File: config.mk
export PLATFORM = asap7
export DESIGN_NAME = system_reset_sequencer
export DESIGN_NICKNAME = d
export VERILOG_FILES = /design/src/rtl/system_reset_pkg.sv /design/src/rtl/reset_sync_2ff.sv /design/src/rtl/system_reset_sequencer.sv
export SDC_FILE = /design/constraint.sdc
export NUM_CORES = 1
export LEC_CHECK = 0
export ABC_AREA = 1
export BUFFER_PORTS_ARGS = -buffer_cell BUFx4_ASAP7_75t_R
export CORE_MARGIN = 1.2
export CORE_UTILIZATION = 54
export CORNER = BC
export CTS_BUF_LIST = BUFx16f_ASAP7_75t_R
export CTS_CLUSTER_SIZE = 16
export DETAILED_ROUTE_END_ITERATION = 8
export PLACE_DENSITY = 0.86
export SETUP_SLACK_MARGIN = 20.0
export SYNTH_ARGS = -nofsm -noshare
export SYNTH_HDL_FRONTEND = slang
export SYNTH_SLANG_ARGS = --single-unit
File: constraint.sdc
# times in ps, capacitances in fF
create_clock -name clk -period 200 [get_ports clk]
set_input_delay 10 -clock clk [delete_from_list [all_inputs] [get_ports clk]]
set_output_delay 10 -clock clk [all_outputs]
set_load 0.5 [all_outputs]
File: src/rtl/system_reset_pkg.sv
// Shared encodings for the system reset sequencer: FSM states, register map and bit positions.
package system_reset_pkg;

  typedef enum logic [1:0] {
    ST_ASSERT  = 2'd0,
    ST_RELEASE = 2'd1,
    ST_RUN     = 2'd2
  } seq_state_e;

  localparam int unsigned DATA_W = 16;

  localparam logic [1:0] ADDR_STATUS  = 2'd0;
  localparam logic [1:0] ADDR_CONTROL = 2'd1;

  localparam int unsigned STAT_DONE_BIT  = 0;
  localparam int unsigned STAT_STATE_LSB = 1;
  localparam int unsigned STAT_PLL_BIT   = 4;
  localparam int unsigned STAT_SW_BIT    = 5;
  localparam int unsigned STAT_POR_BIT   = 6;
  localparam int unsigned STAT_RST_LSB   = 8;

  localparam int unsigned CTRL_SW_REQ_BIT = 0;
  localparam int unsigned CTRL_CLR_BIT    = 1;

endpackage

File: src/rtl/reset_sync_2ff.sv
// Two-flop level synchronizer; presets to 1 so the downstream logic sees "not ready" out of reset.
module reset_sync_2ff (
  input  logic clk,
  input  logic reset,
  input  logic d,
  output logic q
);

  logic meta;

  always_ff @(posedge clk or posedge reset) begin
    if (reset) begin
      meta <= 1'b1;
      q    <= 1'b1;
    end else begin
      meta <= d;
      q    <= meta;
    end
  end

endmodule

File: src/rtl/system_reset_sequencer.sv
// Holds per-domain resets while the PLL is unlocked or software asks, then releases them staggered.
module system_reset_sequencer
  import system_reset_pkg::*;
#(
  parameter int unsigned NUM_OUTS    = 3,
  parameter int unsigned HOLD_CYCLES = 16,
  parameter int unsigned STAGE_GAP   = 8,
  parameter int unsigned CNT_W       = 8
) (
  input  logic                clk,
  input  logic                reset,
  input  logic                pll_resetrequest,
  output logic [NUM_OUTS-1:0] rst_out,
  output logic                seq_done,
  input  logic [1:0]          address,
  input  logic                chipselect,
  input  logic                read,
  input  logic                write,
  input  logic [DATA_W-1:0]   writedata,
  output logic [DATA_W-1:0]   readdata
);

  localparam int unsigned IDX_W = (NUM_OUTS > 1) ? $clog2(NUM_OUTS) : 1;

  seq_state_e        state;
  logic [CNT_W-1:0]  cnt;
  logic [IDX_W-1:0]  idx;
  logic              pll_sync;
  logic              sw_req;
  logic              trigger;
  logic              ctrl_wr;
  logic              clr_causes;
  logic              pll_seen;
  logic [1:0]        prime;
  logic              cause_pll;
  logic              cause_sw;
  logic              cause_por;
  logic [DATA_W-1:0] status;
  logic              unused_bits;

  reset_sync_2ff u_pll_sync (
    .clk   (clk),
    .reset (reset),
    .d     (pll_resetrequest),
    .q     (pll_sync)
  );

  assign ctrl_wr    = write & chipselect & (address == ADDR_CONTROL);
  assign clr_causes = ctrl_wr & writedata[CTRL_CLR_BIT];
  assign trigger    = pll_sync | sw_req;
  // The synchronizer preset is not a real PLL sample, so it must not be logged as a PLL cause.
  assign pll_seen   = pll_sync & prime[1];
  assign unused_bits = ^{read, writedata[DATA_W-1:2]};

  always_ff @(posedge clk or posedge reset) begin
    if (reset) begin
      sw_req <= 1'b0;
      prime  <= 2'b00;
    end else begin
      sw_req <= ctrl_wr & writedata[CTRL_SW_REQ_BIT];
      prime  <= {prime[0], 1'b1};
    end
  end

  // Sticky causes; a set event beats a simultaneous clear.
  always_ff @(posedge clk or posedge reset) begin
    if (reset) begin
      cause_por <= 1'b1;
      cause_pll <= 1'b0;
      cause_sw  <= 1'b0;
    end else begin
      cause_por <= cause_por & ~clr_causes;
      cause_pll <= pll_seen | (cause_pll & ~clr_causes);
      cause_sw  <= sw_req | (cause_sw & ~clr_causes);
    end
  end

  // Sequencer: any trigger restarts the hold window from scratch.
  always_ff @(posedge clk or posedge reset) begin
    if (reset) begin
      state    <= ST_ASSERT;
      cnt      <= '0;
      idx      <= IDX_W'(1);
      rst_out  <= '1;
      seq_done <= 1'b0;
    end else if (trigger) begin
      state    <= ST_ASSERT;
      cnt      <= '0;
      idx      <= IDX_W'(1);
      rst_out  <= '1;
      seq_done <= 1'b0;
    end else begin
      case (state)
        ST_ASSERT: begin
          if (cnt == CNT_W'(HOLD_CYCLES - 1)) begin
            cnt        <= '0;
            idx        <= IDX_W'(1);
            rst_out[0] <= 1'b0;
            if (NUM_OUTS == 1) begin
              state    <= ST_RUN;
              seq_done <= 1'b1;
            end else begin
              state <= ST_RELEASE;
            end
          end else begin
            cnt <= cnt + 1'b1;
          end
        end
        ST_RELEASE: begin
          if (cnt == CNT_W'(STAGE_GAP - 1)) begin
            cnt     <= '0;
            rst_out <= rst_out & ~(NUM_OUTS'(1) << idx);
            idx     <= idx + 1'b1;
            if (idx == IDX_W'(NUM_OUTS - 1)) begin
              state    <= ST_RUN;
              seq_done <= 1'b1;
            end
          end else begin
            cnt <= cnt + 1'b1;
          end
        end
        ST_RUN: begin
          cnt <= cnt;
        end
        default: begin
          state <= ST_ASSERT;
        end
      endcase
    end
  end

  always_comb begin
    status                            = '0;
    status[STAT_DONE_BIT]             = seq_done;
    status[STAT_STATE_LSB +: 2]       = state;
    status[STAT_PLL_BIT]              = cause_pll;
    status[STAT_SW_BIT]               = cause_sw;
    status[STAT_POR_BIT]              = cause_por;
    status[STAT_RST_LSB +: NUM_OUTS]  = rst_out;
    readdata = (address == ADDR_STATUS) ? status : '0;
  end

endmodule
== Word-level counts from Yosys, hierarchy flattened ==
Index checks and enable logic that the tools add are counted.

* Register bits after elaboration: 24
* Latch bits: 0
* RAM bits: 0
* ROM bits: 0
* Bits of input ports: 24
* Output and inout bits: 20
* Word-level logic and storage cells: 72
* Memories kept: 0

* Add/sub/neg operators: 2
* $mul: 0
* Divide/modulo/power cells: 0
* Order comparisons: 0
* Equality and inequality tests: 10
* Shift-type cells: 1
* Mux-type cells: 22
* Bitwise gates (word level): 14
* Reductions and logical operators: 10

{| class="wikitable"
|+ Operators with widths
! kind !! count
|-
| $mux W8 || 3
|-
| $pmux W8 S2 || 1
|-
| $mux W2 || 7
|-
| $mux W11 || 1
|-
| $ne A3 B3 Y1 const B || 3
|-
| $add A8 B1 Y8 const B || 1
|-
| $and A1 B1 Y1 || 8
|-
| $eq A8 B3 Y1 const B || 1
|-
| $eq A8 B4 Y1 const B || 1
|-
| $mux W3 || 2
|-
| $pmux W2 S3 || 1
|-
| $reduce_and A3 Y1 || 2
|-
| $reduce_bool A2 Y1 || 3
|-
| $mux W1 || 5
|-
| $eq A2 B1 Y1 const B || 2
|-
| $eq A2 B2 Y1 const B || 2
|-
| $logic_not A2 Y1 || 2
|-
| $pmux W2 S2 || 1
|-
| $reduce_and A4 Y1 || 1
|-
| $and A3 B3 Y3 || 1
|-
| $not A3 Y3 || 1
|-
| $or A1 B1 Y1 || 3
|-
| $reduce_bool A3 Y1 || 1
|-
| $shl A1 B2 Y3 const A || 1
|-
| 5 further kinds || 5
|}

== Depth between registers and ports, before layout ==
Gate-level depths: netlist of run 1.

* Depth after elaboration: 6
* Depth in mapped cells: 8
* Mapped depth without buffers: 7

== Hierarchy ==
A second synthesis of run 1 with hierarchy kept.

* Cell total of the unflattened synthesis: 168
* Area total of the unflattened synthesis: 22.759 µm²

{| class="wikitable"
|+ Modules (own cells, without submodules)
! module !! times used !! cells an instance !! area each (µm²) !! seq. area each (µm²)
|-
| system_reset_sequencer || 1 || 162 || 21.739 || 8.340
|-
| reset_sync_2ff || 1 || 6 || 1.021 || 0.758
|}

== Worst setup path after synthesis of run 1 ==
No wires, ideal clock.

* Path type: reg-to-reg
* Start point: reg cnt[0]
* End point: reg cnt[7]
* Library setup time: 14.9 ps
* Arrival: 146.0 ps
* Required time: 185.1 ps
* Slack: 39.2 ps
* Stages on the path, launching flop included: 7
* Path buffers: 0
* Clock period less this slack: 160.8 ps
* Cell sequence: DFFASRHQNx1 > NOR2x2 > AND2x4 > NAND2x2 > NOR3x1 > AND2x2 > NOR2x1

* Word-level cells in the longest chain between the ends: 4
* Elaborated cells between the ends (all ways): 7
* Those cells by class: 1 x add/sub; 2 x eq/ne; 4 x mux

{| class="wikitable"
|+ RTL lines
! item !! RTL line !! RTL
|-
| start, declared || system_reset_sequencer.sv:26 || <nowiki>logic [CNT_W-1:0] cnt;</nowiki>
|-
| start signal, assigned || system_reset_sequencer.sv:106 || <nowiki>cnt <= cnt + 1'b1;</nowiki>
|-
| start signal, assigned || system_reset_sequencer.sv:119 || <nowiki>cnt <= cnt + 1'b1;</nowiki>
|-
| start signal, assigned || system_reset_sequencer.sv:123 || <nowiki>cnt <= cnt;</nowiki>
|-
| $add A8 B1 Y8 (tied with other cells) || system_reset_sequencer.sv:106, system_reset_sequencer.sv:119 ||
|-
| $mux W8 (on tied branches) || system_reset_sequencer.sv:110, system_reset_sequencer.sv:95 ||
|-
| $pmux W8 S2 (*) || system_reset_sequencer.sv:93 || <nowiki>case (state)</nowiki>
|-
| $mux W8 (*) || system_reset_sequencer.sv:86 || <nowiki>end else if (trigger) begin</nowiki>
|}

Every way passes the cells marked *; elsewhere a longest branch is shown, timed or not.
A chain may end at the register's enable or synchronous reset.

== Final worst setup path of run 1 ==
* Start point: reg state[1]
* End point: reg idx[1]

* Word-level cells in the longest chain between the ends: 3
* Elaborated cells between the ends (all ways): 8
* Those cells by class: 3 x eq/ne; 2 x mux; 3 x reduce/logical

{| class="wikitable"
|+ RTL lines
! item !! RTL line !! RTL
|-
| start, declared || system_reset_sequencer.sv:25 || <nowiki>seq_state_e state;</nowiki>
|-
| start signal, assigned || system_reset_sequencer.sv:81 || <nowiki>state <= ST_ASSERT;</nowiki>
|-
| start signal, assigned || system_reset_sequencer.sv:87 || <nowiki>state <= ST_ASSERT;</nowiki>
|-
| start signal, assigned || system_reset_sequencer.sv:100 || <nowiki>state <= ST_RUN;</nowiki>
|-
| $eq A2 B1 Y1 or $logic_not A2 Y1 (tied branches) || system_reset_sequencer.sv:93 ||
|-
| $ne A3 B3 Y1 (no source line) (tied with other cells) || - ||
|-
| $reduce_and A3 Y1 (no source line) or $mux W2 (tied branches) || - ||
|-
| end signal, assigned || system_reset_sequencer.sv:113 || <nowiki>idx <= idx + 1'b1;</nowiki>
|-
| end, declared || system_reset_sequencer.sv:27 || <nowiki>logic [IDX_W-1:0] idx;</nowiki>
|}

Parallel ways exist; a longest one is shown, timed or not.

==> flow_summary_export.csv, run 1 <==
group,metric,value,unit
sta,hold_violations,0,
route,route.detailed.wl_per_inst,1.40,um
power,total_power,681,uW
sta,final.period_utilization,85.8,%
power,power.share.switching,37.6,%
power,p_seq_share,30.3,%
floorplanning,core.rowCount,23,
sta,finalClockSkew,1.50,ps
worst_setup_path,largest_fanout_on_the_critical_path,5,
floorplanning,fp.dieArea,77.0,sq um
yosys,total_of_warnings_raised_by_yosys,1,
floorplanning,core-area,39.2,sq um
yosys,share_of_synthesized_area_occupied_by_flip_flops_and_latches,41.4,%
power,power_switching,256,uW
route,drt_first_iter_violations,3,
clock_network,root_buffer,"BUFx16f",
route,detailroute.via_count,1489,
sta,fin_max_slew_vios,0,
layout,area_delta_synth_final,27.2,%
floorplanning,die_w,8.78,um
sta,grt_setup_unrepaired,"false",
route,routed_wire_length,373,um
clock_network,cts_num_sinks,24,
worst_setup_path,arrival_time_of_data_at_the_critical_path_endpoint,186,ps
clock_network,clock_transition_at_path_regs,9,ps
yosys,synth.avg_cell_area,0.133,sq um
global_routing,grt_start_max_net_pins,25,
layout,antennaDiodeCount,0,
placement,placedCellCount,257,
power,combPwrFrac,40.4,%
placement,dp.final_hpwl,296,um
placement,port-buffer-count,21,
worst_setup_path,crit_required,214,ps
floorplanning,ios,44,
layout,final_nets,247,
power,power.ir.vdd_worst,8860,uV
status,outcome,"finished, final reports clean",
route,drc,0,
global_routing,grt_first_pass_wirelength,627,um
power,cellPowerDensity,24400,mW/mm^2
layout,ratio_of_cells_with_drive_above_1_in_the_final_layout,28.5,%
route,route.detailed.vias_per_inst,5.58,
clock_network,cts_made_buffers,3,
sta,clock.fmax,5830,MHz
worst_setup_path,criticalPathCategory,"reg2reg",
global_routing,number_of_global_route_vias_before_repair,1416,
sta,slew_headroom,81.2,%
hold_path,min_path_type,"in2async",
sta,final.min_clock_period,172,ps
yosys,number_of_standard_cells_after_synthesis,165,
floorplanning,dieHeight,8.78,um
layout,most-common-layout-cells,"INVx1, TIEHIx1, DFFASRHQNx1",
worst_setup_path,crit_path_end_kind,"flop",
clock_network,h_tree_depth,1,
placement,globalplace.congestion,0.495,
global_routing,grt_usage,6.23,%
sta,fin_tns_setup,0,ps
clock_network,clkLatencyLatePin,29,ps
global_routing,gr-total-overflow,0,
worst_setup_path,startpoint_type,"flop",
power,total_leakage_power,14.9,nW
layout,stdcell_count,267,
power,clk_network_pwr_share,29.3,%
sta,setup_viol,0,
job,maxCapViolCount,0,
sta,worstMarginPinSlew,60.1,ps
route,drt_first_pass_iters,2,
yosys,ys_ff_latch,24,
route,drtAntennaViolNets,0,
clock_network,tritoncts,"done",
power,p_int,425,uW
clock_network,cts_buffer_depth,2,
yosys,cell_area_synth,22.0,sq um
floorplanning,start_util,56.0,%
yosys,ys_types,26,
layout,layout_commonest_cell,"INVx1",
final cells by class:
cell class              instances  area (sq um)
fillers                       203          11.3
multi-input cells              99          10.5
flip-flops and latches         24          9.10
repair buffers                 32          3.12
inverters                      31          1.50
tie cells                      32          1.40
well taps                      46          1.34
clock buffers                   3         0.962
sequential cells by signal, summed over array words and instances, names as in the netlist:
| register | cells |
|---|---|
| cause_pll | 1 |
| cause_por | 1 |
| cause_sw | 1 |
| cnt | 8 |
| idx | 2 |
| prime | 2 |
| rst_out | 3 |
| seq_done | 1 |
| state | 2 |
| sw_req | 1 |
| u_pll_sync.meta | 1 |
| u_pll_sync.q | 1 |
metrics by stage:
step	hold slack [ps]	setup WS, ps	instance area, sq um	util, %
floorplan	0.0282	39.2	23.3	-
detailed placement	16.3	21.7	26.4	67.3
finish	0.860	28.4	27.9	71.2
global route	4.32	21.7	27.9	71.2
CTS	3.78	20.5	27.6	70.3
global placement	16.2	22.3	26.4	67.3
path summary, 6_finish.rpt:
kind / from / end / slack [ps] / cells past startpoint
worst max register to register: state[1]$_DFFE_PP0P_ / idx[1]$_DFFE_PP0P_ / 28 / 7
worst max-delay path: state[1]$_DFFE_PP0P_ / idx[1]$_DFFE_PP0P_ / 28 / 7
worst min register to register: u_pll_sync.meta$_DFF_PP1_ / u_pll_sync.q$_DFF_PP1_ / 31 / 1
worst min-delay path: reset / prime[0]$_DFF_PP0_ / 0.9 / 3
max in group asynchronous: reset / cause_por$_DFF_PP1_ / 164 / 3
min in group clk: writedata[1] / cause_pll$_DFF_PP0_ / 10 / 3
timing repair:
item	CTS	global route
hold buffers	3	0
gates resized for setup	0	0
endpoints found under the hold margin	2	0
setup endpoints to repair	0	5
setup buffers	0	4
routing by layer:
metal,vias up,track usage (%),wire length [um]
M1,588,-,-
M2,807,13.5,136
M3,73,12.9,188
M4,21,1.92,31
M5,0,2.06,16
M6,0,0,0
M7,-,0,0
cells in the mapped netlist:
cell type	count	area (sq um)
AND4x2	1	0.117
AOI21x1	6	0.700
AND2x2	6	0.525
NOR3x1	2	0.321
INVx2	3	0.175
BUFx4f	1	0.117
OAI22x1	1	0.146
BUFx6f	1	0.146
NAND2x1	19	1.66
NAND2x2	4	0.583
NAND3x1	4	0.642
AND2x4	1	0.146
INVx8	1	0.146
TIELOx1	1	0.0437
OA21x2	5	0.510
OA211x2	2	0.233
AO21x1	4	0.350
BUFx2	7	0.510
OAI21x1	14	1.63
INVx1	27	1.18
AND3x1	10	0.875
NOR2x1	14	1.22
TIEHIx1	1	0.0437
DFFASRHQNx1	24	9.10
NOR2x2	5	0.729
AND4x1	1	0.102
worst max-delay path, cell delays in order (launching register included):
cell	delay (ps)
DFFASRHQNx1	64
NAND2x1	23
INVx1	10
NAND2x1	10
AOI21x1	12
NOR2x2	18
NAND3x1	10
NAND2x1	9
logic make-up after synthesis:
| kind of cell | share of synthesized area [%] |
|---|---|
| flops | 41.4 |
| buf+inv | 10.4 |
| compound gates | 16.3 |
| other cells | 0.398 |
| simple gates | 31.5 |
power by group through the flow:
stage	logic (mW)	clock network, mW	registers [mW]
6_report	0.275	0.200	0.207
5_1_grt	0.291	0.206	0.208
4_1_cts	0.256	0.202	0.209
3_5_place_dp	0.253	0	0.211
3_3_place_gp	0.251	0	0.210
2_1_floorplan	0.222	0	0.202
(Power assumes the default switching activity.)
==> inputs of run 2 (changes only) <==
- ABC_AREA: 1 -> 0
- BUFFER_PORTS_ARGS: -buffer_cell BUFx4_ASAP7_75t_R -> unset
- CORE_UTILIZATION: 54 -> 55
- DONT_BUFFER_PORTS: unset -> 1
- PLACE_DENSITY: 0.86 -> 0.77
- SKIP_CTS_REPAIR_TIMING: unset -> 1
==> run 2 against run 1 <==
Net effect: wire length fell by 17%; combinational power fell by 89%; core utilization is 0.62 points higher; first-iteration DRC count rose to 4.3 times the previous value; sequential share of layout area up 9.2 points; die area fell by 15%; sequential power shrank 32%; critical path type unchanged; critical path depth is 3 lower; final cell count shrank 25%.
==> flow_summary_export.csv, run 2 <==
group,metric,value,unit
yosys,library_cell_occupying_the_most_area_in_the_post_synthesis_netlist,"DFFASRHQNx1",
layout,final-seq-area,9.10,sq um
sta,hold_violations,0,
yosys,ys_top_cells_by_area,"DFFASRHQNx1, NOR2x1, INVx1",
layout,biggestRegsByFlops,"cnt x8, rst_out x3",
layout,ratio_of_cells_with_drive_above_1_in_the_final_layout,26.1,%
layout,layout_commonest_cell,"TIEHIx1",
route,detailroute.via_count,1141,
route,m4_length,26,um
layout,most-common-layout-cells,"TIEHIx1, DFFASRHQNx1, INVx1",
route,drt_first_pass_iters,2,
job,maxCapViolCount,0,
route,drc,0,
sta,fin_max_slew_vios,0,
global_routing,grt_first_pass_wirelength,470,um
placement,placedInstanceArea,19.9,sq um
sta,grt_setup_unrepaired,"false",
clock_network,cts_buffer_depth,2,
route,drtAntennaViolNets,0,
worst_setup_path,crit_path_end_kind,"flop",
floorplanning,core.rowCount,20,
sta,fin_hold_ws,0.785,ps
power,p_seq_share,37.3,%
layout,final_nets,186,
hold_path,min_path_type,"in2async",
yosys,ys_types,30,
layout,area_of_combinational_cells_with_multiple_inputs,6.95,sq um
sta,final.period_utilization,88.3,%
clock_network,clock_transition_at_path_regs,10,ps
clock_network,h_tree_depth,1,
placement,globalplace.congestion,0.454,
layout,max_flop_register,"cnt",
floorplanning,fp.dieArea,65.7,sq um
yosys,ys.flop_type,"DFFASRHQNx1",
floorplanning,ios,44,
worst_setup_path,criticalPathCategory,"reg2reg",
route,detailroute.wirelength.m3,155,um
global_routing,grt_usage,5.55,%
route,wl_m2,105,um
layout,antennaDiodeCount,0,
sta,finalClockSkew,2.26,ps
sta,worstMarginPinSlew,95.8,ps
clock_network,cts_made_buffers,3,
global_routing,number_of_global_route_vias_before_repair,1042,
sta,slew_headroom,70.1,%
global_routing,gr-total-overflow,0,
worst_setup_path,arrival_time_of_data_at_the_critical_path_endpoint,192,ps
worst_setup_path,startpoint_type,"flop",
floorplanning,core-area,30.3,sq um
route,drt_first_iter_violations,13,
sta,clock.fmax,5660,MHz
yosys,total_of_warnings_raised_by_yosys,1,
floorplanning,die_w,8.11,um
sta,setup_viol,0,
power,total_power,377,uW
layout,postLayoutCoreUtil,71.8,%
clock_network,root_buffer,"BUFx16f",
power,power.share.switching,24.4,%
layout,post-route-cell-area,21.8,sq um
yosys,synth-async-reset-ratio,100,%
clock_network,clkLatencyLatePin,30,ps
global_routing,grt_start_max_net_pins,17,
sta,final.min_clock_period,177,ps
yosys,synth_top_area_share,50.8,%
yosys,number_of_standard_cells_after_synthesis,122,
floorplanning,start_util,59.1,%
yosys,synth.avg_cell_area,0.147,sq um
clock_network,cts_num_sinks,24,
placement,dp.final_hpwl,234,um
power,total_leakage_power,10.8,nW
status,outcome,"finished, final reports clean",
power,power.ir.vdd_worst,17600,uV
placement,port-buffer-count,0,
yosys,cell_area_synth,17.9,sq um
worst_setup_path,crit_required,215,ps
yosys,share_of_synthesized_area_occupied_by_flip_flops_and_latches,50.8,%
layout,largest_register_ffs,8,
sta,fin_tns_setup,0,ps
worst_setup_path,largest_fanout_on_the_critical_path,5,
yosys,synthTopCellsByCount,"DFFASRHQNx1, INVx1, NOR2x1",
power,clk_network_pwr_share,54.4,%
power,p_int,285,uW
yosys,ys_ff_latch,24,
power,power_switching,91.9,uW
floorplanning,dieHeight,8.11,um
power,cellPowerDensity,17300,mW/mm^2
route,routed_wire_length,309,um
power,combPwrFrac,8.3,%
yosys,synth.most_common_cell,"DFFASRHQNx1",
layout,final.fill_count,146,
layout,area_delta_synth_final,21.5,%
clock_network,tritoncts,"done",
route,route.detailed.vias_per_inst,5.68,
route,route.detailed.wl_per_inst,1.54,um
run 2: changes by cell type in the layout (fill, tap and decap cells not counted), sizes merged, moves of 3 or more:
cell	delta
INV	-13
AOI21	-6
AND4	+3
NOR2	-5
OAI21	-8
NAND2	-20
OR3	+3
BUF	-15
NAND3	-3
run 2: critical path, stage by stage (launching register included):
cell,delay (ps)
DFFASRHQNx1,48
AND4x2,33
AND4x2,34
AND4x1,26
OA31x2,20
run 2: final cells by class:
| class | count | share of cell area (%) |
|---|---|---|
| tie | 32 | 6.43 |
| clock inverter | 1 | 0.268 |
| inverter | 17 | 3.42 |
| sequential | 24 | 41.8 |
| timing repair buffer | 17 | 6.36 |
| clock buffer | 3 | 4.42 |
| multi-input combinational | 67 | 31.9 |
| tap | 40 | 5.36 |
run 2: cell families after synthesis:
kind of cell	after synthesis	share of synthesized area, %
simple gates	45	24.2
buf+inv	29	9.93
flops	24	50.8
compound gates	20	12.8
xor+xnor	2	1.87
other cells	2	0.488
run 2: through the flow:
step / instances / setup slack [ps]
floorplan: 152 / 25.3
global placement: 186 / 20.6
detailed placement: 186 / 19.2
CTS: 190 / 18.2
global route: 201 / 20.4
finish: 201 / 23.4
run 2: final timing paths:
check / end / slack (ps) / depth (start not counted) / start
max: idx[1]$_DFFE_PP0P_ / 23 / 4 / cnt[7]$_DFFE_PP0P_
min: cause_sw$_DFF_PP0_ / 0.8 / 2 / reset
max reg2reg: idx[1]$_DFFE_PP0P_ / 23 / 4 / cnt[7]$_DFFE_PP0P_
min reg2reg: u_pll_sync.q$_DFF_PP1_ / 32 / 1 / u_pll_sync.meta$_DFF_PP1_
max in group asynchronous: cnt[0]$_DFFE_PP0P_ / 139 / 3 / reset
min in group clk: cause_pll$_DFF_PP0_ / 5 / 3 / writedata[1]
run 2: metal layers:
metal | global-route usage, % | part of all wire [%]
M7 | 0 | 0
M5 | 2.90 | 6.8
M6 | 0 | 0
M2 | 11.1 | 34
M4 | 1.91 | 8.4
M3 | 11.4 | 50
run 2: power groups by stage:
stage                     Clock, mW  Sequential [mW]  Combinational (mW)
after floorplan                   0            0.142              0.0280
after global placement            0            0.143              0.0255
after detailed placement          0            0.143              0.0259
after CTS                     0.206            0.141              0.0260
after global routing          0.210            0.141              0.0334
final                         0.205            0.140              0.0313
==> inputs of run 3 (changes only) <==
- ABC_AREA: 0 -> 1
- CAP_MARGIN: unset -> 20
- SETUP_SLACK_MARGIN: 20.0 -> 40.0
==> run 3 against run 2 <==
Net effect: power is 91% higher; setup slack improved by 14 ps; core utilization increased by 4.2 points; sequential share of layout area down 9.6 points; global-route usage grew 0.83 points; clock power is 2% higher; highest routed layer unchanged.
==> flow_summary_export.csv, run 3 (synthesized netlist as in run 1, its figures left out) <==
group,metric,value,unit
status,outcome,"finished, final reports clean",
placement,dp.final_hpwl,306,um
power,total_leakage_power,16.1,nW
clock_network,root_buffer,"BUFx16f",
floorplanning,die_w,8.72,um
hold_path,timing.hold.worst.start,"writedata[1]",
sta,fin_max_slew_vios,0,
worst_setup_path,crit_required,215,ps
sta,final.min_clock_period,163,ps
power,p_seq_share,27.9,%
worst_setup_path,startpoint_type,"flop",
route,routed_wire_length,433,um
worst_setup_path,arrival_time_of_data_at_the_critical_path_endpoint,178,ps
hold_path,hold-path-endpoint,"cause_sw$_DFF_PP0_",
floorplanning,ios,44,
power,p_int,444,uW
layout,final_nets,250,
sta,fin_tns_setup,0,ps
hold_path,min_delay_path_depth,3,
route,route.detailed.vias_per_inst,5.95,
power,cellPowerDensity,25500,mW/mm^2
power,power.ir.vdd_worst,8840,uV
global_routing,grt_start_max_net_pins,18,
clock_network,cts_made_buffers,3,
worst_setup_path,critical_path.reg2reg.endpoint,"idx[1]$_DFFE_PP0P_",
global_routing,gr-total-overflow,0,
power,combPwrFrac,43.1,%
worst_setup_path,criticalPathCategory,"reg2reg",
job,maxCapViolCount,0,
clock_network,tritoncts,"done",
layout,postLayoutCoreUtil,76.0,%
route,drtAntennaViolNets,0,
sta,clock.fmax,6140,MHz
sta,worstMarginPinSlew,120,ps
worst_setup_path,rr_startpoint,"sw_req$_DFF_PP0_",
worst_setup_path,largest_fanout_on_the_critical_path,7,
layout,largest_register_ffs,8,
sta,grt_setup_unrepaired,"true",
worst_setup_path,timing.reg2reg.setup_slack,37,ps
floorplanning,start_util,59.0,%
power,power.share.switching,38.4,%
global_routing,grt_usage,6.39,%
layout,antennaDiodeCount,0,
floorplanning,dieHeight,8.72,um
floorplanning,fp.dieArea,76.0,sq um
power,clk_network_pwr_share,29.0,%
layout,area_delta_synth_final,28.8,%
layout,max_flop_register,"cnt",
global_routing,grt_first_pass_wirelength,630,um
sta,finalClockSkew,1.57,ps
layout,most-common-layout-cells,"INVx1, TIEHIx1, BUFx3",
layout,ratio_of_cells_with_drive_above_1_in_the_final_layout,32.4,%
clock_network,h_tree_depth,1,
clock_network,cts_num_sinks,24,
route,drc,0,
sta,slew_headroom,62.4,%
clock_network,clkLatencyLatePin,29,ps
worst_setup_path,worst_r2r_path_depth,6,
floorplanning,core-area,37.2,sq um
placement,port-buffer-count,0,
hold_path,min_path_type,"in2reg",
route,drt_first_pass_iters,2,
route,drt_first_iter_violations,8,
layout,biggestRegsByFlops,"cnt x8, rst_out x3",
global_routing,number_of_global_route_vias_before_repair,1372,
power,power_switching,277,uW
clock_network,cts_buffer_depth,2,
worst_setup_path,crit_path_end_kind,"flop",
clock_network,clock_transition_at_path_regs,9,ps
sta,final.period_utilization,81.4,%
floorplanning,core.rowCount,22,
route,detailroute.via_count,1601,
sta,hold_violations,0,
placement,globalplace.congestion,0.514,
route,route.detailed.wl_per_inst,1.61,um
sta,setup_viol,0,
[run 3: power groups by stage]
stage               Clock [mW]  Combinational [mW]  Sequential, mW
floorplan                    0               0.223           0.202
global placement             0               0.234           0.210
detailed placement           0               0.237           0.211
CTS                      0.209               0.238           0.208
global route             0.216               0.326           0.202
finish                   0.209               0.311           0.201
[run 3: worst max-delay path, cell delays in order (launching register included)]
cell	delay, ps
DFFASRHQNx1	53
AND2x4	28
NAND2x2	13
AOI21x1	13
NOR2x2	18
NAND3x1	11
NAND2x1	10
[run 3: worst max path at each step]
stage,startpoint,cells past startpoint,slack [ps],endpoint
floorplan,cnt[0]$_DFFE_PP0P_,6,40,cnt[7]$_DFFE_PP0P_
global placement,state[1]$_DFFE_PP0P_,7,30,state[0]$_DFFE_PP0P_
detailed placement,state[1]$_DFFE_PP0P_,7,28,state[1]$_DFFE_PP0P_
CTS,state[1]$_DFFE_PP0P_,7,27,idx[0]$_DFFE_PP1P_
global route,sw_req$_DFF_PP0_,6,33,idx[1]$_DFFE_PP0P_
finish,sw_req$_DFF_PP0_,6,37,idx[1]$_DFFE_PP0P_
[run 3: through the flow]
stage	hold WS (ps)	power, mW	cell area [sq um]	worst slack, ps	std cells
2_1_floorplan	0.0282	0.425	23.3	40.4	195
3_3_place_gp	0.0893	0.444	24.2	29.6	235
3_5_place_dp	0.0814	0.448	24.2	28.2	235
4_1_cts	-31.5	0.656	25.3	26.7	239
5_1_grt	2.60	0.743	28.3	32.6	269
6_report	3.31	0.720	28.3	37.1	269
[run 3: final cells by class]
type,instances,area (sq um)
Tap cell,44,1.28
Clock buffer,3,0.962
Multi-Input combinational cell,99,10.8
Clock inverter,1,0.0729
Sequential cell,24,9.10
Fill cell,170,8.94
Inverter,31,1.53
Timing Repair Buffer,35,3.13
Tie cell,32,1.40
[run 3: metal layers]
metal	up-vias	GRT usage, %	part of all wire, %	wire length (um)
M4	24	2.13	9.5	41
M3	102	12.9	50	215
M1	595	-	-	-
M5	0	2.99	6.7	29
M6	0	0	0	0
M7	-	0	0	0
M2	880	13.1	34	146
